--- config.mk ---
export PLATFORM = asap7
export DESIGN_NAME = kbd_ctrl_fsm_flat
export DESIGN_NICKNAME = d
export VERILOG_FILES = /design/src/rtl/kbd_ctrl_fsm_if.sv /design/src/rtl/kbd_ctrl_fsm.sv /design/src/flat_wrapper.sv
export SDC_FILE = /design/constraint.sdc
export NUM_CORES = 1
export LEC_CHECK = 0
export BUFFER_PORTS_ARGS = -buffer_cell BUFx4_ASAP7_75t_R
export CAP_MARGIN = 5
export CORE_MARGIN = 1
export CORE_UTILIZATION = 60
export CORNER = BC
export CTS_CLUSTER_DIAMETER = 20
export DETAILED_ROUTE_END_ITERATION = 16
export PLACE_DENSITY = 0.78
export SLEW_MARGIN = 5
export SYNTH_ARGS = -nofsm -noshare
export SYNTH_HDL_FRONTEND = slang
export SYNTH_SLANG_ARGS = --single-unit
--- constraint.sdc ---
# times in ps, capacitances in fF
create_clock -name clk -period 360 [get_ports clk]
set_input_delay 18 -clock clk [delete_from_list [all_inputs] [get_ports clk]]
set_output_delay 18 -clock clk [all_outputs]
set_load 2 [all_outputs]
--- src/rtl/kbd_ctrl_fsm_if.sv ---
// Transport-control bundle between the PS/2 key front end and the decoder.
interface kbd_ctrl_fsm_if #(
  parameter int RATE_W = 4
);
  logic [7:0]        key;
  logic              playpause;
  logic              dir;
  logic [RATE_W-1:0] rate;
  logic              restart;
  logic              cmd_strobe;

  modport master (output key, input playpause, dir, rate, restart, cmd_strobe);
  modport slave  (input key, output playpause, dir, rate, restart, cmd_strobe);
endinterface

--- src/rtl/kbd_ctrl_fsm.sv ---
// Keyboard command decoder: edge-detected key codes drive a transport FSM,
// a saturating rate register with hold-to-repeat, and a restart pulse.
module kbd_ctrl_fsm #(
  parameter int             RATE_W      = 4,
  parameter int             RATE_MIN    = 1,
  parameter int             RATE_MAX    = 15,
  parameter int             RATE_DEF    = 8,
  parameter int             RPT_W       = 24,
  parameter int             REPEAT_CYC  = 2500000,
  parameter logic [7:0]     KEY_PLAY    = 8'h45,
  parameter logic [7:0]     KEY_PAUSE   = 8'h44,
  parameter logic [7:0]     KEY_FWD     = 8'h46,
  parameter logic [7:0]     KEY_REV     = 8'h42,
  parameter logic [7:0]     KEY_RESTART = 8'h52,
  parameter logic [7:0]     KEY_FASTER  = 8'h55,
  parameter logic [7:0]     KEY_SLOWER  = 8'h4E,
  parameter logic [7:0]     KEY_RATERST = 8'h54
) (
  input  logic         clk,
  input  logic         rst,
  kbd_ctrl_fsm_if.slave bus
);

  // Encoding is {dir, playpause} so the outputs come straight off the state.
  typedef enum logic [1:0] {
    PAUSE_REV = 2'b00,
    PLAY_REV  = 2'b01,
    PAUSE_FWD = 2'b10,
    PLAY_FWD  = 2'b11
  } state_t;

  localparam logic [RATE_W-1:0] R_MIN = RATE_W'(RATE_MIN);
  localparam logic [RATE_W-1:0] R_MAX = RATE_W'(RATE_MAX);
  localparam logic [RATE_W-1:0] R_DEF = RATE_W'(RATE_DEF);
  localparam logic [RPT_W-1:0]  RPT_LAST = RPT_W'((REPEAT_CYC > 0) ? REPEAT_CYC - 1 : 0);

  state_t            state, state_d;
  logic [7:0]        key_q;
  logic [RATE_W-1:0] rate_q, rate_d, rate_up, rate_dn;
  logic [RPT_W-1:0]  rpt_cnt, rpt_d;
  logic              restart_q, restart_d, strobe_q, strobe_d;
  logic              is_new, is_rate_key, held_rate;

  assign is_new      = (bus.key != key_q) && (bus.key != 8'h00);
  assign is_rate_key = (bus.key == KEY_FASTER) || (bus.key == KEY_SLOWER);
  assign held_rate   = (REPEAT_CYC > 0) && is_rate_key && (bus.key == key_q);
  assign rate_up     = (rate_q >= R_MAX) ? R_MAX : rate_q + RATE_W'(1);
  assign rate_dn     = (rate_q <= R_MIN) ? R_MIN : rate_q - RATE_W'(1);

  always_ff @(posedge clk) begin
    if (rst) begin
      state     <= PLAY_FWD;
      key_q     <= 8'h00;
      rate_q    <= R_DEF;
      rpt_cnt   <= '0;
      restart_q <= 1'b0;
      strobe_q  <= 1'b0;
    end else begin
      state     <= state_d;
      key_q     <= bus.key;
      rate_q    <= rate_d;
      rpt_cnt   <= rpt_d;
      restart_q <= restart_d;
      strobe_q  <= strobe_d;
    end
  end

  always_comb begin
    state_d   = state;
    rate_d    = rate_q;
    rpt_d     = '0;
    restart_d = 1'b0;
    strobe_d  = 1'b0;

    case (state)
      PLAY_FWD:  if (is_new && bus.key == KEY_PAUSE) state_d = PAUSE_FWD;
                 else if (is_new && bus.key == KEY_REV) state_d = PLAY_REV;
      PAUSE_FWD: if (is_new && bus.key == KEY_PLAY) state_d = PLAY_FWD;
                 else if (is_new && bus.key == KEY_REV) state_d = PAUSE_REV;
      PLAY_REV:  if (is_new && bus.key == KEY_PAUSE) state_d = PAUSE_REV;
                 else if (is_new && bus.key == KEY_FWD) state_d = PLAY_FWD;
      PAUSE_REV: if (is_new && bus.key == KEY_PLAY) state_d = PLAY_REV;
                 else if (is_new && bus.key == KEY_FWD) state_d = PAUSE_FWD;
      default:   state_d = PLAY_FWD;
    endcase

    if (is_new) begin
      case (bus.key)
        KEY_PLAY, KEY_PAUSE, KEY_FWD, KEY_REV: strobe_d = 1'b1;
        KEY_RESTART: begin
          state_d   = state_t'({state[1], 1'b1});
          restart_d = 1'b1;
          strobe_d  = 1'b1;
        end
        KEY_FASTER:  begin rate_d = rate_up; strobe_d = 1'b1; end
        KEY_SLOWER:  begin rate_d = rate_dn; strobe_d = 1'b1; end
        KEY_RATERST: begin rate_d = R_DEF;   strobe_d = 1'b1; end
        default: ;
      endcase
    end else if (held_rate) begin
      // Counter reaching RPT_LAST marks REPEAT_CYC cycles since the last step.
      if (rpt_cnt == RPT_LAST) begin
        rate_d   = (bus.key == KEY_FASTER) ? rate_up : rate_dn;
        strobe_d = 1'b1;
      end else begin
        rpt_d = rpt_cnt + RPT_W'(1);
      end
    end
  end

  assign bus.playpause  = state[0];
  assign bus.dir        = state[1];
  assign bus.rate       = rate_q;
  assign bus.restart    = restart_q;
  assign bus.cmd_strobe = strobe_q;

endmodule

--- src/flat_wrapper.sv ---
// flat-port wrapper written by rule: the top's interface ports become plain ports
module kbd_ctrl_fsm_flat 
#(
  parameter int             RATE_W      = 4,
  parameter int             RATE_MIN    = 1,
  parameter int             RATE_MAX    = 15,
  parameter int             RATE_DEF    = 8,
  parameter int             RPT_W       = 24,
  parameter int             REPEAT_CYC  = 2500000,
  parameter logic [7:0]     KEY_PLAY    = 8'h45,
  parameter logic [7:0]     KEY_PAUSE   = 8'h44,
  parameter logic [7:0]     KEY_FWD     = 8'h46,
  parameter logic [7:0]     KEY_REV     = 8'h42,
  parameter logic [7:0]     KEY_RESTART = 8'h52,
  parameter logic [7:0]     KEY_FASTER  = 8'h55,
  parameter logic [7:0]     KEY_SLOWER  = 8'h4E,
  parameter logic [7:0]     KEY_RATERST = 8'h54
)
  (clk, rst, bus_key, bus_playpause, bus_dir, bus_rate, bus_restart, bus_cmd_strobe);
  kbd_ctrl_fsm_if #(.RATE_W(RATE_W)) bus_i ();
  input  logic clk;
  input  logic rst;
  input wire logic [$bits(bus_i.key)-1:0] bus_key;
  output wire logic [$bits(bus_i.playpause)-1:0] bus_playpause;
  output wire logic [$bits(bus_i.dir)-1:0] bus_dir;
  output wire logic [$bits(bus_i.rate)-1:0] bus_rate;
  output wire logic [$bits(bus_i.restart)-1:0] bus_restart;
  output wire logic [$bits(bus_i.cmd_strobe)-1:0] bus_cmd_strobe;
  assign bus_i.key = bus_key;
  assign bus_playpause = bus_i.playpause;
  assign bus_dir = bus_i.dir;
  assign bus_rate = bus_i.rate;
  assign bus_restart = bus_i.restart;
  assign bus_cmd_strobe = bus_i.cmd_strobe;
  kbd_ctrl_fsm #(.RATE_W(RATE_W), .RATE_MIN(RATE_MIN), .RATE_MAX(RATE_MAX), .RATE_DEF(RATE_DEF), .RPT_W(RPT_W), .REPEAT_CYC(REPEAT_CYC), .KEY_PLAY(KEY_PLAY), .KEY_PAUSE(KEY_PAUSE), .KEY_FWD(KEY_FWD), .KEY_REV(KEY_REV), .KEY_RESTART(KEY_RESTART), .KEY_FASTER(KEY_FASTER), .KEY_SLOWER(KEY_SLOWER), .KEY_RATERST(KEY_RATERST)) u_core (.clk(clk), .rst(rst), .bus(bus_i));
endmodule
==> flow_summary.yaml, run 1 <==
drt:
  final_antenna_net_count: 0
  vias: 2137
  wirelength_m2_um: 212
  detailroute.wirelength.m3_um: 230
  average_detailed_routed_wire_length_per_instance_um: 1.480
  detailroute.wirelength.m4_um: 29
  drcViolationCount: 0
  routed_via_density: 6.575
  first_pass_iters: 4
  wl_um: 481
  first_iter_violations: 42
clock_tree:
  tritoncts.num_buffers: 5
  post-cts-setup-buffers: 0
  clock_tree.root_cell: "BUFx2"
  clkLatencyLatePin_ps: 40
  path_clk_slew_ps: 28
  clkSinkCount: 40
  htree_levels: 2
  max-clock-path-buffers: 2
  tritoncts: "built"
power_and_ir_drop:
  power.ir.vdd_worst_v: 0.002142
  power_frac_seq: 0.597
  power_switching_mw: 0.07080
  leakagePower_nw: 23.78
  clkPwrFrac: 0.313
  overall_power_mw: 0.2826
  internal_power_mw: 0.2118
  pwr_density_nw_per_um2: 8022
  comb_power_share: 0.090
  power.switching_fraction: 0.2506
worst_setup_path:
  timing.critical_path.fanout_max: 6
  worstSetupStartpointType: "flip-flop"
  critPathRequiredTime_ps: 392
  worst-r2r-cell-count: 7
  cp.arrival_ps: 315
  critical_path_class: "reg -> reg"
  crit-reg2reg-launch: "u_core.rpt_cnt[0]"
  critical_path.endpoint_type: "flip-flop"
  reg2reg_setup_slack_ps: 77
  endpoint_of_the_worst_slack_reg_to_reg_timing_path: "u_core.rpt_cnt[23]"
yosys:
  post_synthesis_net_count: 259
  ys_warn_count: 1
  synthCells: 249
  synth_sequential_area_ratio: 0.3716
  synthesis.area_um2: 31.39
  netlist-cell-type-count: 28
  ys_ff_latch: 40
  syn-mean-instance-area_um2: 0.1261
worst_hold_path:
  whs_path_depth: 3
  hold_path_class: "in -> reg"
  timing.hold.worst_endpoint: "u_core.state[0]"
  hold_path.startpoint: "rst"
sta:
  slew_headroom: 0.6125
  hold_viol: 0
  hold-worst-slack_ps: 7.781
  post-route-worst-setup-slack_ps: 77.45
  min_period_over_period: 0.7849
  fin_tns_setup_ps: 0
  worst_clock_skew_ps: 3.389
  timing.fmax_mhz: 3539
  min_period_ps: 282.6
  report.final.slew_viol_count: 0
  finalSetupViolations: 0
  setup_repair_after_global_routing_missed_its_margin: "no"
  max_slew.worst_pin.slew_ps: 124.0
floorplanning:
  die_boundary_width_um: 9.233
  die-area_um2: 85.25
  num_io_pins: 18
  core-area_um2: 50.42
  row_count: 26
  die_h_um: 9.233
  initial_core_util: 0.6226
cells_and_area:
  area.growth.synth_to_final_pct: 12.21
  commonest_cells_after_routing_fill_and_taps_aside: "DFFHQNx1, NAND2x1, AND3x1, AND2x2, INVx1"
  final_cell_count_no_fill: 325
  layout_commonest_cell: "DFFHQNx1"
  finalNetCount: 282
  finalCoreUtilization: 0.6987
  share_of_post_route_cells_with_drive_strength_above_1: 0.3516
  antenna_cells: 0
  final_cell_area_um2: 35.23
placement:
  post_place_setup_slack_ps: 78.03
  place_congestion: 0.5390
  place_inst: 308
  dpl.hpwl_um: 356.3
  post_dp_cell_area_um2: 33.91
  io_buffer_count: 17
global_routing:
  largest_net_degree_at_the_start_of_global_routing: 25
  vias_in_the_first_global_route: 1968
  grt_overall_usage: 0.07318
  global_route_wire_length_before_repair_um: 831
  grt_remaining_overflow: 0
run:
  timing.max_cap.violations: 0
status:
  run_status: "finished, final reports clean"
power groups by stage:
stage | clock network (mW) | logic [mW] | registers, mW
after CTS | 0.0895 | 0.0254 | 0.169
final | 0.0885 | 0.0254 | 0.169
after global placement | 0 | 0.0231 | 0.175
after floorplan | 0 | 0.0169 | 0.175
after global routing | 0.0948 | 0.0264 | 0.169
after detailed placement | 0 | 0.0232 | 0.175
flip-flops by register name (all words and copies together) (netlist names):
name                   flops
u_core.bus.cmd_strobe      1
u_core.bus.rate            4
u_core.bus.restart         1
u_core.key_q               8
u_core.rpt_cnt            24
u_core.state               2
worst max-delay path, cell delays in order (launching register included):
cell      delay, ps
DFFHQNx1         52
OR5x2            47
OR4x2            41
OR3x2            31
OR4x2            37
OR3x1            26
XOR2x2           26
AND2x4           13
kinds of logic (layout without fill, tap and decap cells):
group	Yosys count	after routing	synth area share
AOI/OAI and AO/OA	33	33	0.1129
DFF	40	40	0.3716
buffers and inverters	31	55	0.05248
xor gates and xnor gates	13	13	0.06642
and+or+nand+nor	132	132	0.3967
cell usage after synthesis (all sizes together):
cell	number	area, um^2
DFFHQN	40	11.66
NAND2	29	2.537
AND2	24	2.158
AND3	24	2.100
INV	21	0.9185
OR3	14	1.327
AO21	13	1.137
XOR2	13	2.085
BUF	10	0.7290
OR2	10	1.021
AND4	8	0.8165
NOR2	7	0.6124
OA211	6	0.6998
AND5	5	0.5832
OAI21	5	0.5832
OR4	5	0.5395
OR5	5	0.5978
AOI21	3	0.3499
OA21	3	0.3062
AOI211	2	0.3499
AO32	1	0.1166
NAND3	1	0.1604
per-layer routing:
layer / vias to the layer above / track usage / share of wire
M7: - / 0 / 0
M6: 0 / 0 / 0
M5: 0 / 0.01689 / 0.017
M4: 14 / 0.02758 / 0.060
M3: 79 / 0.1387 / 0.48
M2: 1145 / 0.1728 / 0.44
M1: 899 / - / -
area by class of cell:
cell class                 count  area (um^2)
clock buffer                   6       0.4811
tap                           52        1.516
multi-input combinational    178        18.08
fill                         287        15.19
inverter                      21       0.9185
timing repair buffer          26        2.391
clock inverter                 2       0.1750
sequential                    40        11.66
timing repair:
| action | 4_1_cts | 5_1_grt |
|---|---|---|
| setup endpoints to repair | 0 | 0 |
| hold endpoints to repair | 10 | 0 |
| resized for setup | 0 | 0 |
| hold buffers | 9 | 0 |
worst max path at each step:
stage                              end  cells past startpoint              start  slack [ps]
floorplan           u_core.rpt_cnt[23]                      7  u_core.rpt_cnt[0]          88
global placement    u_core.rpt_cnt[23]                      7  u_core.rpt_cnt[0]          81
detailed placement  u_core.rpt_cnt[23]                      7  u_core.rpt_cnt[0]          78
CTS                 u_core.rpt_cnt[23]                      7  u_core.rpt_cnt[0]          78
global route        u_core.rpt_cnt[23]                      7  u_core.rpt_cnt[0]          70
finish              u_core.rpt_cnt[23]                      7  u_core.rpt_cnt[0]          77
Note: power is estimated with default switching activity, not from simulation.
==> run 2, diff against run 1 <==
==> constraint.sdc (replaced) <==
# times in ps, capacitances in fF
create_clock -name clk -period 280 [get_ports clk]
set_input_delay 14 -clock clk [delete_from_list [all_inputs] [get_ports clk]]
set_output_delay 14 -clock clk [all_outputs]
set_load 2 [all_outputs]
==> flow_summary.yaml, run 2 (synthesis gave the netlist of run 1 again) <==
global_routing:
  vias_in_the_first_global_route: 2064
  largest_net_degree_at_the_start_of_global_routing: 25
  grt_remaining_overflow: 0
  grt_overall_usage: 0.07547
  global_route_wire_length_before_repair_um: 852
sta:
  hold_viol: 0
  timing.fmax_mhz: 3854
  post-route-worst-setup-slack_ps: 20.51
  min_period_ps: 259.5
  min_period_over_period: 0.9268
  fin_tns_setup_ps: 0
  hold-worst-slack_ps: 3.461
  max_slew.worst_pin.slew_ps: 75.91
  finalSetupViolations: 0
  worst_clock_skew_ps: 3.321
  report.final.slew_viol_count: 0
  setup_repair_after_global_routing_missed_its_margin: "no"
  slew_headroom: 0.7628
floorplanning:
  initial_core_util: 0.6226
  die-area_um2: 85.25
  die_boundary_width_um: 9.233
  row_count: 26
  core-area_um2: 50.42
  num_io_pins: 18
  die_h_um: 9.233
cells_and_area:
  area.growth.synth_to_final_pct: 16.12
  max_flop_register: "u_core.rpt_cnt"
  finalNetCount: 288
  share_of_post_route_cells_with_drive_strength_above_1: 0.3656
  largest_register_ffs: 24
  final.fill_count: 260
  commonest_cells_after_routing_fill_and_taps_aside: "DFFHQNx1, NAND2x1, AND3x1, AND2x2, INVx1"
  final_cell_area_um2: 36.45
  antenna_cells: 0
  layout_commonest_cell: "DFFHQNx1"
drt:
  first_pass_iters: 3
  routed_via_density: 6.417
  final_antenna_net_count: 0
  wl_um: 484
  average_detailed_routed_wire_length_per_instance_um: 1.462
  drcViolationCount: 0
  vias: 2124
  first_iter_violations: 14
clock_tree:
  tritoncts.num_buffers: 5
  cts_hold_buffers: 9
  clkLatencyLatePin_ps: 40
  cts.repair.resized: 0
  htree_levels: 2
  tritoncts: "built"
  clkSinkCount: 40
  post-cts-setup-buffers: 0
  clock_tree.root_cell: "BUFx2"
  path_clk_slew_ps: 29
  max-clock-path-buffers: 2
worst_setup_path:
  reg2reg_setup_slack_ps: 21
  cp.arrival_ps: 293
  endpoint_of_the_worst_slack_reg_to_reg_timing_path: "u_core.rpt_cnt[23]"
  crit-reg2reg-launch: "u_core.rpt_cnt[2]"
  critical_path_class: "reg -> reg"
  timing.critical_path.fanout_max: 4
  critPathRequiredTime_ps: 314
  critical_path.endpoint_type: "flip-flop"
  worstSetupStartpointType: "flip-flop"
  worst-r2r-cell-count: 7
power_and_ir_drop:
  power.ir.vdd_worst_v: 0.004102
  pwr_density_nw_per_um2: 12450
  leakagePower_nw: 25.45
placement:
  post_dp_cell_area_um2: 34.44
  dpl.hpwl_um: 358.3
  place_congestion: 0.5438
  io_buffer_count: 17
  post_place_setup_slack_ps: 19.58
worst_hold_path:
  timing.hold.worst_endpoint: "u_core.state[0]"
  hold_path_class: "in -> reg"
  whs_path_depth: 3
  hold_path.startpoint: "rst"
run:
  timing.max_cap.violations: 0
status:
  run_status: "finished, final reports clean"
==> run 2: cell count changes in the layout (fill, tap and decap cells not counted), sizes merged <==
cell  previous run  this run
BUF             32        40
INV             23        21
==> run 2: worst max path at each step <==
stage                 startpoint                  to  slack [ps]
6_report       u_core.rpt_cnt[2]  u_core.rpt_cnt[23]          21
5_1_grt        u_core.rpt_cnt[2]  u_core.rpt_cnt[23]          14
4_1_cts        u_core.rpt_cnt[2]  u_core.rpt_cnt[23]          20
3_5_place_dp   u_core.rpt_cnt[2]  u_core.rpt_cnt[23]          20
3_3_place_gp   u_core.rpt_cnt[2]  u_core.rpt_cnt[23]          21
2_1_floorplan  u_core.rpt_cnt[0]  u_core.rpt_cnt[23]           8
==> run 2: power breakdown <==
group / total [mW] / switching, mW / internal (mW) / leakage [nW]
logic: 0.0328 / 0.0142 / 0.0187 / 17.8
registers: 0.217 / 0.00131 / 0.216 / 6.43
clock network: 0.204 / 0.0765 / 0.128 / 1.22
==> run 2: per-stage QoR <==
| stage | total power [mW] | utilization | cells |
|---|---|---|---|
| after CTS | 0.4561 | 0.7230 | 331 |
| after detailed placement | 0.2554 | 0.6831 | 314 |
| after global placement | 0.2551 | 0.6831 | 314 |
| final | 0.4539 | 0.7230 | 331 |
| after global routing | 0.4648 | 0.7230 | 331 |
| after floorplan | 0.2468 | - | 249 |
==> run 2: worst max-delay path: stages, from the launching register on <==
cell and delay, ps:
DFFHQNx1 47, OR5x2 41, OR4x2 33, OR3x2 29
OR4x2 37, OR3x1 26, XOR2x2 26, AND2x4 13
==> run 2: layout make-up <==
class / count / area (um^2) / share of cell area
flip-flops and latches: 40 / 11.66 / 0.3200
well taps: 52 / 1.516 / 0.04160
repair buffers: 32 / 2.916 / 0.08000
clock buffers: 8 / 1.356 / 0.03720
multi-input cells: 178 / 18.08 / 0.4960
inverters: 21 / 0.9185 / 0.02520
==> run 2: routing by layer <==
layer | routed length [um] | vias up | track usage | share of wire
M1 | - | 911 | - | -
M2 | 209 | 1116 | 0.1757 | 0.43
M3 | 225 | 81 | 0.1409 | 0.46
M4 | 36 | 16 | 0.02615 | 0.074
M5 | 12 | 0 | 0.02583 | 0.025
M6 | 0 | 0 | 0 | 0
M7 | 0 | - | 0 | 0
